## config.mk

```make
export PLATFORM = ihp-sg13g2
export DESIGN_NAME = adder_8
export DESIGN_NICKNAME = d
export VERILOG_FILES = /design/src/rtl/adder_8_pkg.sv /design/src/rtl/full_adder.sv /design/src/rtl/adder_8.sv
export SDC_FILE = /design/constraint.sdc
export NUM_CORES = 1
export LEC_CHECK = 0
export BUFFER_PORTS_ARGS = -buffer_cell sg13g2_buf_2
export CORE_AREA = 18 18 81 84
export DETAILED_ROUTE_END_ITERATION = 12
export DIE_AREA = 0 0 99 102
export HOLD_SLACK_MARGIN = 0.02
export PLACE_DENSITY = 0.43
export SETUP_SLACK_MARGIN = 0.3
export SYNTH_ARGS = -nofsm -noshare
export SYNTH_HDL_FRONTEND = slang
export SYNTH_SLANG_ARGS = --single-unit
```

## constraint.sdc

```tcl
create_clock -name i_clk -period 1.8 [get_ports i_clk]
set_input_delay 0.09 -clock i_clk [delete_from_list [all_inputs] [get_ports i_clk]]
set_output_delay 0.09 -clock i_clk [all_outputs]
set_load 0.01 [all_outputs]
```

## src/rtl/adder_8_pkg.sv

```systemverilog
// Shared constants for the adder_8 registered ripple-carry adder.
package adder_8_pkg;

    localparam int unsigned ADDER_8_WIDTH = 8;

    localparam logic [ADDER_8_WIDTH-1:0] ADDER_8_SUM_RST  = 8'h00;
    localparam logic                     ADDER_8_COUT_RST = 1'b0;

endpackage

```

## src/rtl/full_adder.sv

```systemverilog
// Single-bit full adder; one stage of the adder_8 ripple chain.
module full_adder (
    input  logic a,
    input  logic b,
    input  logic cin,
    output logic s,
    output logic cout
);

    assign s    = a ^ b ^ cin;
    assign cout = (a & b) | (a & cin) | (b & cin);

endmodule

```

## src/rtl/adder_8.sv

```systemverilog
// Registered 8-bit unsigned ripple-carry adder with carry-out.
// Define ADDER_8_FLAGS_EN to add registered zero and signed-overflow flags.
module adder_8
    import adder_8_pkg::*;
(
    input  logic                     i_clk,
    input  logic                     i_rst_n,
    input  logic [ADDER_8_WIDTH-1:0] i_A,
    input  logic [ADDER_8_WIDTH-1:0] i_B,
    output logic [ADDER_8_WIDTH-1:0] o_S,
`ifdef ADDER_8_FLAGS_EN
    output logic                     o_Cout,
    output logic                     o_Zero,
    output logic                     o_Ovf
`else
    output logic                     o_Cout
`endif
);

    logic [ADDER_8_WIDTH:0]   carry_c;
    logic [ADDER_8_WIDTH-1:0] sum_c;

    assign carry_c[0] = 1'b0;

    // Ripple chain: carry of stage k feeds stage k+1, last carry is Cout.
    for (genvar k = 0; k < ADDER_8_WIDTH; k++) begin : g_fa
        full_adder u_fa (
            .a    (i_A[k]),
            .b    (i_B[k]),
            .cin  (carry_c[k]),
            .s    (sum_c[k]),
            .cout (carry_c[k+1])
        );
    end

    always_ff @(posedge i_clk or negedge i_rst_n) begin
        if (!i_rst_n) begin
            o_S    <= ADDER_8_SUM_RST;
            o_Cout <= ADDER_8_COUT_RST;
        end else begin
            o_S    <= sum_c;
            o_Cout <= carry_c[ADDER_8_WIDTH];
        end
    end

`ifdef ADDER_8_FLAGS_EN
    logic zero_c;
    logic ovf_c;

    // Overflow: like-signed operands producing a result of the other sign.
    assign zero_c = (sum_c == '0);
    assign ovf_c  = (i_A[ADDER_8_WIDTH-1] == i_B[ADDER_8_WIDTH-1]) &&
                    (sum_c[ADDER_8_WIDTH-1] != i_A[ADDER_8_WIDTH-1]);

    always_ff @(posedge i_clk or negedge i_rst_n) begin
        if (!i_rst_n) begin
            o_Zero <= 1'b0;
            o_Ovf  <= 1'b0;
        end else begin
            o_Zero <= zero_c;
            o_Ovf  <= ovf_c;
        end
    end
`endif

endmodule

```

==> results of run 1 <==
[area by class of cell]
class | count | area share (%)
multi-input combinational | 46 | 40.50
sequential | 9 | 36.05
timing repair buffer | 27 | 19.88
clock buffer | 3 | 2.226
inverter | 2 | 0.8902
clock inverter | 1 | 0.4451
[cells by family (layout without fill, tap and decap cells)]
kind of cell | after synthesis | count (layout) | synth area share [%]
AO/OA/AOI/OAI | 15 | 15 | 16.08
XOR/XNOR | 15 | 15 | 22.99
buffers and inverters | 2 | 33 | 1.150
flip-flops | 9 | 9 | 46.56
AND/OR/NAND/NOR | 16 | 16 | 13.22
[state kept, by name, indices dropped and copies added (netlist names)]
name,count
o_S,8
o_Cout,1
[synthesized netlist by cell type]
cell,number,area [µm²]
dfrbpq_1,9,440.9
nor2b_1,1,9.072
a221oi_1,1,14.52
inv_1,2,10.89
a21oi_2,1,14.52
nand2_1,5,36.29
xnor2_1,10,145.2
a22oi_1,3,32.55
nor2_1,6,43.55
or2_1,1,9.072
o21ai_1,4,36.29
xor2_1,5,72.58
and2_1,2,18.14
a21oi_1,6,54.43
nor3_1,1,9.072
[stage by stage]
stage	total power, µW	utilization, %	instance area (µm²)
2_1_floorplan	366.2	-	947.1
3_3_place_gp	422.5	29.68	1190
3_5_place_dp	421.0	29.68	1190
4_1_cts	495.1	30.50	1223
5_1_grt	515.3	30.50	1223
6_report	489.6	30.50	1223
[routing by layer]
| metal | wire length (µm) | vias to the layer above | share of wire (%) | GRT usage, % |
|---|---|---|---|---|
| Metal5 | 0 | - | 0 | 0 |
| Metal4 | 0 | 0 | 0 | 0 |
| Metal3 | 736 | 0 | 42 | 3.567 |
| Metal2 | 1008 | 182 | 58 | 7.099 |
| Metal1 | - | 261 | - | - |
[final timing paths]
kind	startpoint	to	cells after the start
worst max-delay path	i_B[0]	o_Cout	7
max in group asynchronous	i_rst_n	o_S[7]	2
min in group asynchronous	i_rst_n	o_S[1]	1
worst min-delay path	i_B[0]	o_S[0]	2
[power by group through the flow]
| stage | Combinational, µW | Sequential (µW) | Clock [µW] |
|---|---|---|---|
| 4_1_cts | 105 | 313 | 76.9 |
| 5_1_grt | 115 | 315 | 86.1 |
| 3_5_place_dp | 105 | 316 | 0 |
| 6_report | 102 | 313 | 74.9 |
| 3_3_place_gp | 106 | 317 | 0 |
| 2_1_floorplan | 41.0 | 325 | 0 |
[placed cells by master (no fill, tap or decap)]
cell type	netlist	layout
nor2_1	6	6
a22oi_1	3	3
a21oi_1	6	6
dfrbpq_1	9	9
a21oi_2	1	1
a221oi_1	1	1
xor2_1	5	5
xnor2_1	10	10
inv_1	2	3
buf_2	0	29
nor2b_1	1	1
o21ai_1	4	4
or2_1	1	1
buf_1	0	1
and2_1	2	2
nand2_1	5	5
nor3_1	1	1
[worst max-delay path: stages]
cell and delay (ns):
buf_2 0.07, a22oi_1 0.09, o21ai_1 0.21, a21oi_2 0.13, a221oi_1 0.26, a22oi_1 0.11, a21oi_1 0.07
==> impl_results.md, run 1 <==
- Slew @ Worst Pin: 0.2407 ns
- CTS-repair resized insts: 0
- Tcrit/Tclk final: 54.92%
- Setup Viol. Count Final: 0
- Worst Path Class, Setup: in2reg
- # DRC: 0
- Fmax: 1012 MHz
- Critical Path AT: 1.02 ns
- Register Area: 440.9 µm²
- Port Buffers: 26
- Pre-CTS worst setup slack: 0.6535 ns
- Post-synthesis register bit count: 9
- DIE WIDTH: 99 µm
- Vias in the first global route: 467
- Clock sink count: 9
- Routed WL: 1745 µm
- N_taps: 0
- Avg Cell Area, Syn: 16.62 µm²
- RSZ-0062 raised after global routing: false
- Hold buffers post-CTS: 0
- Clk root buf: buf_2
- Synth warn: 1
- Final antenna-violating net count: 0
- Initial antenna violation count: 0
- GP Congestion: 0.4704
- Synthesized cell area: 947.1 µm²
- Net Sw Frac: 19.28%
- Area of the die: 10100 µm²
- Crit path capture type: flop
- Crit-path max FO: 4
- Via/cell ratio: 5.034
- Hold Crit Class: in2reg
- P_sw: 94.39 µW
- Static leakage: 0.1784 µW
- Max-fanout violation count: 0
- Sequential Power Share: 63.9%
- Layout cell share with drive strength beyond 1: 34.09%
- Worst slew margin: 90.40%
- Clock share of power: 15.3%
- Cell count after synthesis: 57
- CP Data Required Time: 1.84 ns
- TritonRoute pass-1 iters: 2
- Total Routing Usage GR: 2.576%
- Io pins: 27
- Total gr overflow: 0
- Power Internal: 395.0 µW
- Nets: 107
- Area occupied by multi-input gates: 495.3 µm²
- Starting Density: 23.62%
- Via count: 443
- DR WL/cell: 19.83 µm
- Placed cells: 84
- Final worst slack: 0.8115 ns
- Synth unique cells: 15
- Setup bufs post-CTS: 0
- H-tree Lvls: 1
- Tmin final: 0.9885 ns
- Fin. Hold Viols: 0
- Startpoint types: input pin
- Non-Filler Instances: 88
- Peak supply drop: 0.3719 mV
- Post-synthesis sequential area ratio: 46.56%
- Fillers: 279
- Post-synthesis net count: 75
- First DRT Iteration DRCs: 21
- CTS tree: done
- Status: finished, final reports clean
- # rows: 17
- Final-report max-slew violation count: 0
- Worst-path clk slew: 0.05 ns
- Cts bufs inserted: 3
- Worst hold margin: 0.08118 ns
- Die Ht: 102 µm
- Area Overhead vs Synth: 29.12%
- Power Density: 400.3 nW/µm²
- Max Cap Viol: 0
- First-pass GRT wire length: 2721 µm
- Fin Setup TNS: 0 ns
- Core Footprint: 4010 µm²
- CTS Buffer Depth: 2
- Combinational share of power: 20.8%
- N_diodes: 0
- Largest net degree at the start of global routing: 8
Note: power is estimated with default switching activity, not from simulation.
==> run 2: changes to the inputs <==
- PLACE_DENSITY: 0.43 -> 0.45
- clock period: 1.8 -> 0.8 ns (I/O delays scaled with it)
==> run 2 against run 1 <==
Effect of this change: the run now ends with setup timing unresolved; critical path depth is 1 higher; clock power increased by 120%; sequential share of layout area decreased by 8.5 points; clock-buffer cell count stayed put; hold slack worse by 0.035 ns; worst setup slack got worse by 0.93 ns; critical endpoint unchanged; cell area up 31%; sequential cell count stayed put; sequential power increased by 130%; utilization grew 9.4 points; global-route usage increased by 0.74 points; die area is the same.
==> impl_results.md, run 2 (synthesis gave the netlist of run 1 again) <==
- Port Buffers: 26 (unchanged)
- Setup Viol. Count Final: 7 (+7)
- Tcrit/Tclk final: 114.4%
- Most common cell after layout, fill and taps aside: buf_2
- N_diodes: 0 (unchanged)
- Largest net degree at the start of global routing: 9 (+1)
- Hold Crit Class: in2async
- Crit path capture type: flop
- Placed cell areas: 1325 µm² (+11%)
- # DRC: 0 (unchanged)
- Die Ht: 102 µm (unchanged)
- CP Data Required Time: 0.83 ns (-1.01 ns)
- Max-fanout violation count: 0 (unchanged)
- Nets: 142 (+33%)
- Largest registers: o_S x8, o_Cout x1
- Total gr overflow: 0 (unchanged)
- Max FFs per register: 8 (unchanged)
- First-pass GRT wire length: 3585 µm (+32%)
- Final worst slack: -0.1154 ns (-0.9269 ns)
- P_sw: 241.4 µW (+160%)
- Power Internal: 950.9 µW (+140%)
- Area of the die: 10100 µm² (unchanged)
- Cts bufs inserted: 3 (unchanged)
- Final-report max-slew violation count: 0 (unchanged)
- First DRT Iteration DRCs: 23 (+9.5%)
- Clk root buf: buf_2
- Tmin final: 0.9154 ns
- DR WL/cell: 18.41 µm (-7.2%)
- N_taps: 0 (unchanged)
- Vias in the first global route: 594 (+27%)
- Clock share of power: 14.0% (-1.3 points)
- Via/cell ratio: 4.683 (-7.0%)
- Fillers: 251 (-10%)
- Via count: 576 (+30%)
- Starting Density: 23.62% (unchanged)
- Failing checks: setup timing
- Status: finished, violations left
- CTS tree: done
- Combinational share of power: 26.8% (+6.0 points)
- Fmax: 1092 MHz
- CTS Buffer Depth: 2 (unchanged)
- Most frequent cells in the layout: buf_2, buf_1, xnor2_1, dfrbpq_1, xor2_1
- Placed cells: 102 (+21%)
- Worst-path clk slew: 0.05 ns (about the same)
- Io pins: 27 (unchanged)
- GP Congestion: 0.4697 (-0.15%)
- Critical Path AT: 0.95 ns (-0.07 ns)
- Peak supply drop: 1.042 mV (+180%)
- Net Sw Frac: 20.25% (+0.96 points)
- Hold buffers post-CTS: 0 (unchanged)
- Clock sink count: 9 (unchanged)
- Non-Filler Instances: 123 (+40%)
- Worst Path Class, Setup: in2reg
- # rows: 17 (unchanged)
- Post-layout util: 39.91% (+9.4 points)
- RSZ-0062 raised after global routing: true
- Crit-path max FO: 4 (unchanged)
- Power Density: 745.2 nW/µm² (+86%)
- Fin Setup TNS: -0.5330 ns (-0.5330 ns)
- Sequential Power Share: 59.1% (-4.8 points)
- Static leakage: 0.1616 µW (-9.4%)
- Final antenna-violating net count: 0 (unchanged)
- Startpoint types: input pin
- Top reg by flops: o_S
- Slew @ Worst Pin: 0.2159 ns (-0.02482 ns)
- Area Overhead vs Synth: 68.97%
- TritonRoute pass-1 iters: 4 (+2)
- Initial antenna violation count: 0 (unchanged)
- Layout cell share with drive strength beyond 1: 34.96% (+0.87 points)
- Fin. Hold Viols: 0 (unchanged)
- H-tree Lvls: 1 (unchanged)
- Design Area, Final: 1600 µm² (+31%)
- Routed WL: 2264 µm (+30%)
- Core Footprint: 4010 µm² (unchanged)
- Max Cap Viol: 0 (unchanged)
- Worst slew margin: 91.39% (+0.99 points)
- DIE WIDTH: 99 µm (unchanged)
- DP Wirelength: 1625 µm
- Total Routing Usage GR: 3.317% (+0.74 points)
run 2: cell type report:
class / count / area [µm²] / share of cell area (%)
timing repair buffer: 62 / 587.9 / 36.73
multi-input combinational: 46 / 528.0 / 32.99
sequential: 9 / 440.9 / 27.55
clock buffer: 3 / 27.22 / 1.701
inverter: 2 / 10.89 / 0.6803
clock inverter: 1 / 5.443 / 0.3401
run 2: metrics by stage:
step | worst slack, ns | total power [µW] | hold WS, ns
after global placement | -0.2456 | 973.8 | 0.2067
after detailed placement | -0.2518 | 975.1 | 0.2049
after CTS | -0.08539 | 1195 | 0.04117
after floorplan | -0.1113 | 824.0 | 0.1132
after global routing | -0.2092 | 1259 | 0.02671
final | -0.1154 | 1193 | 0.04588
run 2: layer usage:
metal / wire length [µm] / global-route usage, % / vias up / part of all wire [%]
Metal1: - / - / 332 / -
Metal2: 1400 / 9.920 / 240 / 62
Metal3: 838 / 3.976 / 4 / 37
Metal4: 26 / 0 / 0 / 1.1
Metal5: 0 / 0 / - / 0
run 2: power groups by stage:
stage	sequential, µW	combinational (µW)	clock (µW)
floorplan	732	92.2	0
global placement	713	261	0
detailed placement	714	261	0
CTS	707	316	173
global route	710	355	194
finish	705	320	167
run 2: worst max-delay path, stage by stage:
cell and delay [ns]:
buf_16 0.05, a22oi_1 0.08, o21ai_1 0.21, a21oi_2 0.11
a221oi_1 0.18, buf_2 0.13, a22oi_1 0.06, a21oi_1 0.08
run 2: worst paths after layout:
check                      cells past startpoint  startpoint     end  slack, ns
max in group asynchronous                      2     i_rst_n  o_Cout       0.49
min in group i_clk                             3      i_B[7]  o_Cout       0.08
hold / removal                                 1     i_rst_n  o_S[0]       0.05
setup / recovery                               8      i_B[0]  o_Cout      -0.12
run 2: repair_timing:
action / in CTS / in global routing
pin swaps: 11 / 1
gates resized for setup: 13 / 3
setup buffers: 17 / 0
endpoints found under the setup margin: 6 / 9
==> run 3: changes to the inputs <==
- PLACE_DENSITY: 0.45 -> 0.46
- clock period: 0.8 -> 0.9 ns (I/O delays scaled with it)
==> run 3 against run 2 <==
Effect of this change: the run now ends clean; sequential share of layout area increased by 1.7 points; sequential power is 11% lower; worst setup slack improved by 0.12 ns; largest cell class is now multi-input combinational cells; sequential cell count unchanged; highest routed layer unchanged; largest power group unchanged; combinational power fell by 17%.
==> impl_results.md, run 3 (synthesis gave the netlist of run 1 again) <==
- Cts bufs inserted: 3 (unchanged)
- Total Routing Usage GR: 3.108% (-0.21 points)
- Pre-CTS worst setup slack: -0.1314 ns (+0.1204 ns)
- Status: finished, final reports clean
- RSZ-0062 raised after global routing: true
- Sequential Power Share: 60.4% (+1.3 points)
- Combinational share of power: 25.5% (-1.3 points)
- Max Cap Viol: 0 (unchanged)
- Fin Setup TNS: 0 ns (+0.5330 ns)
- Power Density: 687.4 nW/µm² (-7.8%)
- Static leakage: 0.1629 µW (+0.85%)
- CTS tree: done
- Worst hold margin: 0.06448 ns (+0.01860 ns)
- Top reg by flops: o_S
- H-tree Lvls: 1 (unchanged)
- Power Internal: 833.3 µW (-12%)
- Final-report max-slew violation count: 0 (unchanged)
- CP Data Required Time: 0.94 ns (+0.11 ns)
- Via/cell ratio: 4.766 (+1.8%)
- Layout cell share with drive strength beyond 1: 37.84% (+2.9 points)
- First-pass GRT wire length: 3312 µm (-7.6%)
- Net Sw Frac: 19.68% (-0.57 points)
- Vias in the first global route: 546 (-8.1%)
- Starting Density: 23.62% (unchanged)
- Clk root buf: buf_2
- DIE WIDTH: 99 µm (unchanged)
- Port Buffers: 26 (unchanged)
- Hold Crit Class: in2async
- Final antenna-violating net count: 0 (unchanged)
- Initial antenna violation count: 0 (unchanged)
- Routed WL: 2157 µm (-4.7%)
- Critical Path AT: 0.94 ns (about the same)
- Tcrit/Tclk final: 99.93%
- Area of the die: 10100 µm² (unchanged)
- GP Congestion: 0.4700 (about the same)
- Clock sink count: 9 (unchanged)
- CTS Buffer Depth: 2 (unchanged)
- Final worst slack: 0.0006387 ns (+0.1161 ns)
- DR WL/cell: 19.43 µm (+5.6%)
- Worst-path clk slew: 0.05 ns (about the same)
- Peak supply drop: 1.066 mV (+2.2%)
- Largest net degree at the start of global routing: 8 (-1)
- Startpoint types: input pin
- Via count: 529 (-8.2%)
- Most frequent cells in the layout: buf_2, buf_1, xnor2_1, dfrbpq_1, xor2_1
- # DRC: 0 (unchanged)
- Core Footprint: 4010 µm² (unchanged)
- Nets: 130 (-8.5%)
- Tmin final: 0.8994 ns
- Largest registers: o_S x8, o_Cout x1
- Post-layout util: 37.65% (-2.3 points)
- N_taps: 0 (unchanged)
- First DRT Iteration DRCs: 29 (+26%)
- Slew @ Worst Pin: 0.2032 ns (-0.01273 ns)
- Die Ht: 102 µm (unchanged)
- Total Power: 1038 µW (-13%)
- Total gr overflow: 0 (unchanged)
- Most common cell after layout, fill and taps aside: buf_2
- Worst slew margin: 91.90% (+0.51 points)
- Fmax: 1112 MHz
- Fin. Hold Viols: 0 (unchanged)
- Io pins: 27 (unchanged)
- Area Overhead vs Synth: 59.39%
- Setup Viol. Count Final: 0 (-7)
- TritonRoute pass-1 iters: 4 (unchanged)
- P_sw: 204.2 µW (-15%)
- Max FFs per register: 8 (unchanged)
- Crit path capture type: flop
- Clock share of power: 14.1% (about the same)
- Crit-path max FO: 2 (-2)
- N_diodes: 0 (unchanged)
- # rows: 17 (unchanged)
- DP Wirelength: 1661 µm (+2.3%)
- Fillers: 275 (+9.6%)
- Max-fanout violation count: 0 (unchanged)
- Worst Path Class, Setup: in2reg
[run 3: path summary, 6_finish.rpt]
kind | cells past startpoint | to | slack, ns | start
min in group i_clk | 3 | o_Cout | 0.08 | i_B[7]
min | 1 | o_S[0] | 0.06 | i_rst_n
max in group asynchronous | 2 | o_S[6] | 0.59 | i_rst_n
max | 13 | o_S[2] | 0.0006 | i_A[0]
[run 3: power by group through the flow]
stage	Clock [µW]	Sequential [µW]	Combinational, µW
floorplan	0	650	81.9
finish	146	627	265
CTS	149	628	260
global route	165	631	295
detailed placement	0	634	227
global placement	0	634	225
[run 3: cell type report]
cell class	count	area (µm²)	share of cell area, %
inverters	2	10.89	0.7212
clock buffers	3	27.22	1.803
clock inverters	1	5.443	0.3606
flip-flops and latches	9	440.9	29.21
multi-input cells	46	524.4	34.74
repair buffers	50	500.8	33.17
[run 3: metrics by stage]
stage	cells	area (µm²)
after floorplan	57	947.1
after global placement	97	1286
after detailed placement	97	1286
after CTS	111	1481
after global routing	111	1510
final	111	1510
[run 3: layer usage]
metal | global-route usage, % | up-vias | wire (µm)
Metal1 | - | 308 | -
Metal5 | 0 | - | 0
Metal4 | 0 | 0 | 16
Metal2 | 8.604 | 217 | 1267
Metal3 | 4.274 | 4 | 872
[run 3: timing repair]
action	in CTS	in global routing
pin swaps	6	5
resized for setup	7	9
hold buffers	0	0
setup buffers	10	0
setup endpoints to repair	6	7
[run 3: worst max-delay path, cell delays in order]
cell and delay (ns):
buf_16 0.06, a22oi_1 0.10, buf_1 0.11, buf_1 0.07, buf_1 0.06, buf_1 0.06, buf_1 0.06, buf_1 0.06
buf_2 0.07, buf_2 0.06, buf_2 0.06, nor2_2 0.03, xnor2_1 0.08
